[config.mk]
export PLATFORM = asap7
export DESIGN_NAME = alu_op_decoder
export DESIGN_NICKNAME = d
export VERILOG_FILES = /design/src/rtl/alu_ctrl_pkg.sv /design/src/rtl/alu_op_decoder.sv
export SDC_FILE = /design/constraint.sdc
export NUM_CORES = 1
export LEC_CHECK = 0
export BUFFER_PORTS_ARGS = -buffer_cell BUFx2_ASAP7_75t_R
export CORE_AREA = 1 1 5.1 5.3
export CORNER = TC
export DETAILED_ROUTE_END_ITERATION = 10
export DIE_AREA = 0 0 6.1 6.3
export PLACE_DENSITY = 0.41
export SKIP_LAST_GASP = 1
export SYNTH_ARGS = -nofsm -noshare
export SYNTH_HDL_FRONTEND = slang
export SYNTH_SLANG_ARGS = --single-unit
[constraint.sdc]
# times in ps, capacitances in fF
create_clock -name vclk -period 240
set_input_delay 24 -clock vclk [all_inputs]
set_output_delay 24 -clock vclk [all_outputs]
set_load 2 [all_outputs]
[src/rtl/alu_ctrl_pkg.sv]
// rtl/alu_ctrl_pkg.sv - shared opcodes, ALU function codes, FSM states and decoded control bundle
// Imported by alu_op_decoder and alu_op_sequencer. No ports.
package alu_ctrl_pkg;

  localparam int OPW    = 8;
  localparam int ALUOPW = 3;

  localparam logic [OPW-1:0] OP_LOADI = 8'h00;
  localparam logic [OPW-1:0] OP_MOV   = 8'h01;
  localparam logic [OPW-1:0] OP_ADD   = 8'h02;
  localparam logic [OPW-1:0] OP_SUB   = 8'h03;
  localparam logic [OPW-1:0] OP_AND   = 8'h04;
  localparam logic [OPW-1:0] OP_OR    = 8'h05;
  localparam logic [OPW-1:0] OP_J     = 8'h06;
  localparam logic [OPW-1:0] OP_BEQ   = 8'h07;
  localparam logic [OPW-1:0] OP_LWD   = 8'h08;
  localparam logic [OPW-1:0] OP_LWI   = 8'h09;
  localparam logic [OPW-1:0] OP_SWD   = 8'h0A;
  localparam logic [OPW-1:0] OP_SWI   = 8'h0B;
  localparam logic [OPW-1:0] OP_MUL   = 8'h0C;

  localparam logic [ALUOPW-1:0] ALUOP_FWD = 3'b000;
  localparam logic [ALUOPW-1:0] ALUOP_ADD = 3'b001;
  localparam logic [ALUOPW-1:0] ALUOP_AND = 3'b010;
  localparam logic [ALUOPW-1:0] ALUOP_OR  = 3'b011;

  typedef enum logic [2:0] {ST_IDLE, ST_EXEC, ST_MEM, ST_WB, ST_MUL} state_t;

  // Instruction class chosen at decode; steers the EXEC-state branch.
  typedef enum logic [2:0] {K_NONE, K_ALU, K_JUMP, K_BRANCH, K_LOAD, K_STORE, K_MUL} kind_t;

  typedef struct packed {
    logic              legal;
    kind_t             kind;
    logic              twos;
    logic              imm;
    logic [ALUOPW-1:0] aluop;
  } ctrl_t;

endpackage

[src/rtl/alu_op_decoder.sv]
// rtl/alu_op_decoder.sv - combinational opcode to control-bundle decoder
// Ports: i_opcode (OPW) opcode to decode; o_ctrl (ctrl_t) legal flag, class, operand mux selects, ALUOP.
// Macro ALU_MUL_SEQ_EN: when defined opcode 0C decodes as a sequenced multiply, otherwise it is illegal.
module alu_op_decoder
  import alu_ctrl_pkg::*;
(
  input  logic [OPW-1:0] i_opcode,
  output ctrl_t          o_ctrl
);

  always_comb begin
    o_ctrl       = '0;
    o_ctrl.legal = 1'b1;
    o_ctrl.aluop = ALUOP_FWD;
    case (i_opcode)
      OP_LOADI: begin o_ctrl.kind = K_ALU; o_ctrl.imm = 1'b1; end
      OP_MOV:   o_ctrl.kind = K_ALU;
      OP_ADD:   begin o_ctrl.kind = K_ALU; o_ctrl.aluop = ALUOP_ADD; end
      OP_SUB:   begin o_ctrl.kind = K_ALU; o_ctrl.aluop = ALUOP_ADD; o_ctrl.twos = 1'b1; end
      OP_AND:   begin o_ctrl.kind = K_ALU; o_ctrl.aluop = ALUOP_AND; end
      OP_OR:    begin o_ctrl.kind = K_ALU; o_ctrl.aluop = ALUOP_OR; end
      OP_J:     o_ctrl.kind = K_JUMP;
      OP_BEQ:   begin o_ctrl.kind = K_BRANCH; o_ctrl.aluop = ALUOP_ADD; o_ctrl.twos = 1'b1; end
      OP_LWD:   o_ctrl.kind = K_LOAD;
      OP_LWI:   begin o_ctrl.kind = K_LOAD; o_ctrl.imm = 1'b1; end
      OP_SWD:   o_ctrl.kind = K_STORE;
      OP_SWI:   begin o_ctrl.kind = K_STORE; o_ctrl.imm = 1'b1; end
      OP_MUL: begin
`ifdef ALU_MUL_SEQ_EN
        o_ctrl.kind  = K_MUL;
        o_ctrl.aluop = ALUOP_ADD;
`else
        o_ctrl.legal = 1'b0;
`endif
      end
      default:  o_ctrl.legal = 1'b0;
    endcase
  end

endmodule

==> run metrics, run 1 <==
max incr delay on CP=49 ps; Mapped Area=1.90 µm²; Crit. End Element=output pin; Fin Setup TNS=0 ps; top fanout value on the critical path=4; First DRT Iteration DRCs=9; sequential cell count=0; Critical Path Source Type=input port; final setup violation count=0; Ports=17; Syn Area/Cell=0.0902 µm²; Port Buffers=16; most frequent cell after synthesis=AND3x2; largest net degree at the start of global routing=6; CP startpoint=i_opcode[5]; cell taking the most area after synthesis=AND3x2; HP Class=in -> out; Finished Cell Area=3.86 µm²; fin crit share=0.760; clock buf count=0; syn nets=29; grt total ovfl=0; # hold bufs at CTS=0; Synth area leaders=AND3x2, OA21x2, AND2x2, NOR3x1, NOR2x2; hold_ws=103 ps; Least-Margin Pin Slew=34.2 ps; routed vias/inst=3.29; Crit path arrival time=159 ps; Filler cells=95; Commonest cells post-synth=AND3x2, OA21x2, INVx1; Vert. Die Dim=6.30 µm; Slew headroom=0.893; f_max=5480 MHz; leakage=3.43 nW; routability cong.=0.468; Pre-Repair DR Iteration Count=2; initial core utilization=0.116; area share of the largest cell type after synthesis=0.269; RSZ-0062 raised after global routing=no; total track usage=0.0186; HPWL Detailed=52.5 µm; minimum clock period=183 ps; postcts setup bufs=0; Area Overhead vs Synth=104%; placed cell area=3.86 µm²; Ys Warns=1; CP required=216 ps; M4 wire len=9 µm; DRC viols=0; final wirelength=57 µm; Cell variety after synth=11; worst-path cell chain=BUFx2 > OR4x1 > NOR2x2 > AND3x2 > BUFx2; first-pass GRT wire length=95 µm; total number of vias=217; Seq/Total Area, Yosys=0; worst setup path endpoint=o_ctrl[4]; CP max-delay cell=OR4x1; M3 wire length=19 µm; num rows=15; diode count=0; vias in the first global route=241; cell mode on critical path=BUFx2; Worst VDD drop=0.000236 V; Max Slew Vio Count=0; Non-Filler Instances=66; Placed Cells incl. Taps=66; Fin. Hold Viols=0; WL/cell=0.864 µm; Setup CP Type=in -> out; Pwr Density=2000 mW/mm²; length of routed wiring on M2=23 µm; Die W=6.10 µm; cts repair resizes=0; fin nets=46; Post-Synthesis Cells=21; die area=38.4 µm²; number of routed nets with antenna violations=0; CORE AREA=16.4 µm²; outcome=complete, no violations; register area=0 µm²; share of cells above drive strength 1=0.806; # Max-Cap Violations=0
-- layout make-up --
type / instances / area [µm²] / area share
Tap cell: 30 / 0.875 / 0.226
Tie cell: 1 / 0.0437 / 0.0113
Inverter: 4 / 0.190 / 0.0491
Timing Repair Buffer: 16 / 1.17 / 0.302
Multi-Input combinational cell: 15 / 1.59 / 0.411
-- where the power goes --
group / switching [W] / total [W] / internal (W)
registers: 0 / 0 / 0
clock network: 0 / 0 / 0
logic: 0.00000389 / 0.00000774 / 0.00000385
-- metal layers --
metal  part of all wire  vias to the layer above  GRT usage
M3                 0.33                       17     0.0252
M2                 0.40                       95     0.0498
M1                    -                       99          -
M6                    0                        0          0
M5                0.070                        0    0.00871
M7                    0                        -          0
M4                 0.16                        6     0.0103
-- kinds of logic (layout without fill, tap and decap cells) --
group,count (synthesis),in the layout,share of synthesized area
compound gates,5,5,0.262
buf+inv,5,20,0.138
other cells,1,1,0.0231
simple gates,10,10,0.577
-- layout by cell type, fill, tap and decap left out, drive strengths merged --
master / count
AND2: 2
AND3: 5
AO21: 1
BUF: 16
INV: 4
NOR2: 1
NOR3: 1
OA21: 4
OR4: 1
TIELO: 1
-- through the flow --
step	utilization	total power [W]	setup slack [ps]
CTS	0.236	0.00000782	56.2
global placement	0.236	0.00000781	56.0
detailed placement	0.236	0.00000782	56.4
global route	0.236	0.00000825	54.0
floorplan	-	0.00000384	94.5
finish	0.236	0.00000774	57.5
-- worst max-delay path: cells and delay by family --
| kind | cells | cell delay, ps |
|---|---|---|
| and+or+nand+nor | 3 | 97 |
| buffers and inverters | 2 | 36 |
-- worst min path at each step --
stage / depth (start not counted) / end / startpoint
after floorplan: 1 / o_ctrl[1] / i_opcode[2]
after global placement: 3 / o_ctrl[6] / i_opcode[2]
after detailed placement: 3 / o_ctrl[6] / i_opcode[2]
after CTS: 3 / o_ctrl[6] / i_opcode[2]
after global routing: 3 / o_ctrl[6] / i_opcode[2]
final: 3 / o_ctrl[6] / i_opcode[2]
Power figures use the tool's default switching activity.
==> run 2: changes to the inputs <==
PLACE_DENSITY = 0.42   (was 0.41)
clock period = 150 ps   (was 240 ps; I/O delays follow)
==> run 2 against run 1 <==
The run now ends with negative setup slack unresolved. Largest cell class is now buffers. Non-clock buffer count unchanged. Clock-buffer cell count stayed put. Utilization grew 3.1 points. First-iteration DRC count shrank 22%.
==> run metrics, run 2 (synthesis gave the netlist of run 1 again) <==
outcome=finished with violations; failing checks=negative setup slack; Pre-Repair DR Iteration Count=2 (unchanged); postcts setup bufs=0 (unchanged); Crit. End Element=output pin; total number of vias=222 (+2.3%); Least-Margin Pin Slew=32.4 ps (-1.75 ps); Filler cells=95 (unchanged); CORE AREA=16.4 µm² (unchanged); worst setup path endpoint=o_ctrl[6]; register area=0 µm² (unchanged); cell family with most CP delay=simple AND/OR/NAND/NOR gates; Vert. Die Dim=6.30 µm (unchanged); fin nets=46 (unchanged); worst-path cell chain=BUFx6f > OR4x1 > NOR2x2 > AND3x2 > BUFx3; share of cells above drive strength 1=0.806 (unchanged); leakage=5.01 nW (+46%); Multi-input gate area=1.59 µm² (unchanged); dpl ws=-15.5 ps (-71.9 ps); Area Overhead vs Synth=131%; most common cell after layout, fill and taps aside=BUFx6f; first-pass GRT wire length=92 µm (-3.2%); minimum clock period=159 ps; # Max-Cap Violations=0 (unchanged); Critical path buffers and inverters=2 (unchanged); top fanout value on the critical path=4 (unchanged); fin crit share=1.06; clock buf count=0 (unchanged); Critical Path Source Type=input port; die area=38.4 µm² (unchanged); Crit path arrival time=144 ps (-15 ps); CP required=135 ps (-81 ps); vias in the first global route=212 (-12%); final setup violation count=6 (+6); cell depth of the worst setup path=5 (unchanged); CP startpoint=i_opcode[6]; diode count=0 (unchanged); routability cong.=0.457 (-2.2%); Pwr Density=3310 mW/mm² (+65%); CP max-delay cell=OR4x1; Port Buffers=16 (unchanged); final worst slack=-8.75 ps (-66.2 ps); HP Class=in -> out; Die W=6.10 µm (unchanged); largest net degree at the start of global routing=6 (unchanged); HPWL Detailed=53 µm (+0.95%); Setup CP Type=in -> out; Fin. Hold Viols=0 (unchanged); Ports=17 (unchanged); num rows=15 (unchanged); RSZ-0062 raised after global routing=yes; most frequent cells in the layout=BUFx6f, AND3x2, BUFx2, BUFx3, OA21x2; routed vias/inst=3.36 (+2.3%); hold_ws=82.8 ps (-19.8 ps); Worst VDD drop=0.000441 V (+87%); First DRT Iteration DRCs=7 (-2); DRC viols=0 (unchanged); f_max=6300 MHz; initial core utilization=0.116 (unchanged); Fin Setup TNS=-39.9 ps (-39.9 ps); sequential cell count=0 (unchanged); Slew headroom=0.899 (+0.00547); final wirelength=58 µm (+1.8%); grt total ovfl=0 (unchanged); Max Slew Vio Count=0 (unchanged); WL/cell=0.879 µm (+1.8%); total track usage=0.0179 (-0.000768); max incr delay on CP=49 ps (about the same); number of routed nets with antenna violations=0 (unchanged)
run 2: cell types whose count changed in the layout (fill, tap and decap cells not counted):
cell,before,now
BUFx2,16,5
BUFx3,0,5
BUFx6f,0,6
run 2: what timing repair did:
item	in CTS	in global routing
setup endpoints to repair	8	8
hold buffers	0	0
pin swaps	4	0
gates resized for setup	16	3
run 2: area by class of cell:
type	instances	share of cell area
inverters	4	0.0433
multi-input cells	15	0.363
tie cells	1	0.0100
well taps	30	0.200
repair buffers	16	0.383
run 2: where the power goes:
| part | switching (W) | internal, W | total (W) |
|---|---|---|---|
| Clock | 0 | 0 | 0 |
| Sequential | 0 | 0 | 0 |
| Combinational | 0.00000632 | 0.00000814 | 0.0000145 |
| Total | 0.00000632 | 0.00000814 | 0.0000145 |
run 2: tightest hold or removal path: stages:
cell	delay, ps
BUFx2	18
AND3x2	17
BUFx3	18
run 2: worst min-delay path by stage:
| stage | slack (ps) | depth (start not counted) | to | from |
|---|---|---|---|---|
| after floorplan | 46 | 1 | o_ctrl[1] | i_opcode[2] |
| after global placement | 85 | 3 | o_ctrl[6] | i_opcode[2] |
| after detailed placement | 85 | 3 | o_ctrl[6] | i_opcode[2] |
| after CTS | 83 | 3 | o_ctrl[6] | i_opcode[2] |
| after global routing | 84 | 3 | o_ctrl[6] | i_opcode[2] |
| final | 83 | 3 | o_ctrl[6] | i_opcode[2] |
run 2: per-stage QoR:
stage	total power, W	cells	util	cell area [µm²]
6_report	0.0000145	66	0.267	4.37
5_1_grt	0.0000153	66	0.267	4.37
4_1_cts	0.0000142	66	0.256	4.20
3_5_place_dp	0.0000125	66	0.236	3.86
3_3_place_gp	0.0000125	66	0.236	3.86
2_1_floorplan	0.00000614	21	-	1.90
run 2: routing by layer:
layer  part of all wire  global-route usage  wire [µm]  up-vias
M1                    -                   -          -       99
M2                 0.41              0.0509         24       96
M3                 0.28              0.0220         16       24
M4                 0.26              0.0149         15        3
M5                0.017             0.00326          1        0
M6                    0                   0          0        0
M7                    0                   0          0        -
==> run 3: changes to the inputs <==
REMOVE_ABC_BUFFERS = 1   (was default)
==> run 3 against run 2 <==
The run still ends with negative setup slack unresolved. Design area down 1.3%. Maximum frequency about the same. Sequential share of layout area unchanged. Sequential cell count did not move. Clock-buffer cell count unchanged. Critical endpoint unchanged. Largest power group unchanged.
==> run metrics, run 3 (synthesis gave the netlist of run 1 again) <==
Critical Path Source Type=input port; HPWL Detailed=51.7 µm (-2.5%); WL/cell=0.894 µm (+1.7%); Clk network pwr share=0 (unchanged); f_max=6300 MHz (about the same); total track usage=0.0183 (+0.000384); sw frac=0.440 (+0.00312); # Max-Cap Violations=0 (unchanged); M3 Usage GRT=0.0228 (+0.000814); outcome=finished with violations; initial core utilization=0.116 (unchanged); first-pass GRT wire length=98 µm (+6.5%); clock buf count=0 (unchanged); Setup CP Type=in -> out; Final Util=0.263 (-0.00356); routability cong.=0.458 (+0.13%); Fin Setup TNS=-41.2 ps (-1.35 ps); Crit. End Element=output pin; Vert. Die Dim=6.30 µm (unchanged); leakage=4.81 nW (-4.0%); RSZ-0062 raised after global routing=yes; final worst slack=-8.78 ps (-0.0262 ps); Area Overhead vs Synth=128%; routed vias/inst=3.38 (+0.45%); Comb pwr share=1.000 (about the same); minimum clock period=159 ps (+0.0262 ps); Placed Cells incl. Taps=66 (unchanged); Multi-input gate area=1.59 µm² (unchanged); number of routed nets with antenna violations=0 (unchanged); most frequent cells in the layout=BUFx3, AND3x2, BUFx2, BUFx6f, OA21x2; Crit path arrival time=144 ps (about the same); vias in the first global route=225 (+6.1%); Port Buffers=16 (unchanged); M2 Track Usage GR=0.0509 (unchanged); Filler cells=93 (-2.1%); Power Internal=0.00000810 W (-0.49%); failing checks=negative setup slack; Worst VDD drop=0.000475 V (+7.8%); worst-path cell chain=BUFx6f > OR4x1 > NOR2x2 > AND3x2 > BUFx3; Max Slew Vio Count=0 (unchanged); fin nets=46 (unchanged); Fin. Hold Viols=0 (unchanged); Pwr Density=3350 mW/mm² (+1.4%); CP max-delay cell=OR4x1; # hold bufs at CTS=0 (unchanged); Non-Filler Instances=66 (unchanged); grt total ovfl=0 (unchanged); layer with the highest usage=M2; most common cell after layout, fill and taps aside=BUFx3; Pre-Repair DR Iteration Count=2 (unchanged); HP Class=in -> out; power share of the sequential group=0 (unchanged); Final Power=0.0000145 W (about the same); largest net degree at the start of global routing=6 (unchanged); total number of vias=223 (+0.45%); register area=0 µm² (unchanged); die area=38.4 µm² (unchanged); P_sw=0.00000637 W (+0.77%); Global Route M4 Usage=0.0149 (unchanged); Slew headroom=0.899 (about the same); num rows=15 (unchanged); final setup violation count=6 (unchanged); CORE AREA=16.4 µm² (unchanged); diode count=0 (unchanged); share of cells above drive strength 1=0.806 (unchanged); DRC viols=0 (unchanged); fin crit share=1.06 (about the same); Ports=17 (unchanged); CP required=135 ps (about the same); top fanout value on the critical path=4 (unchanged); final wirelength=59 µm (+1.7%); Least-Margin Pin Slew=32.3 ps (-0.122 ps); max incr delay on CP=49 ps (about the same); hold_ws=82.5 ps (-0.299 ps); First DRT Iteration DRCs=3 (-4); Die W=6.10 µm (unchanged); sequential cell count=0 (unchanged)
run 3: cell count changes in the layout (fill, tap and decap cells not counted):
cell / previous run / this run
BUFx3: 5 / 6
BUFx6f: 6 / 5
run 3: timing repair:
| action | 4_1_cts | 5_1_grt |
|---|---|---|
| setup endpoints to repair | 8 | 8 |
| resized for setup | 16 | 2 |
| pin swaps | 3 | 0 |
| cloned | 0 | 0 |
| setup buffers | 0 | 0 |
run 3: power groups by stage:
stage	Clock [W]	Combinational, W	Sequential, W
floorplan	0	0.00000571	0
global placement	0	0.0000125	0
detailed placement	0	0.0000125	0
CTS	0	0.0000143	0
global route	0	0.0000152	0
finish	0	0.0000145	0
run 3: final cells by class:
class | instances | share of cell area
Timing Repair Buffer | 16 | 0.375
Multi-Input combinational cell | 15 | 0.368
Tap cell | 30 | 0.203
Inverter | 4 | 0.0439
Tie cell | 1 | 0.0101
run 3: final timing paths:
kind / startpoint / end / slack (ps) / cells past startpoint
hold / removal: i_opcode[2] / o_ctrl[1] / 82 / 3
setup / recovery: i_opcode[6] / o_ctrl[6] / -9 / 5
run 3: critical path: cells and delay by family:
family	cells	cell delay, ps
and+or+nand+nor	3	97
buffers and inverters	2	31
run 3: per-layer routing:
metal | up-vias | routed length [µm]
M7 | - | 0
M4 | 3 | 13
M2 | 104 | 26
M1 | 99 | -
M3 | 17 | 18
M6 | 0 | 0
M5 | 0 | 2
run 3: metrics by stage:
step | area, µm² | setup WS [ps]
2_1_floorplan | 1.82 | 22.5
3_3_place_gp | 3.86 | -14.4
3_5_place_dp | 3.86 | -15.1
4_1_cts | 4.20 | -9.56
5_1_grt | 4.32 | -13.1
6_report | 4.32 | -8.78
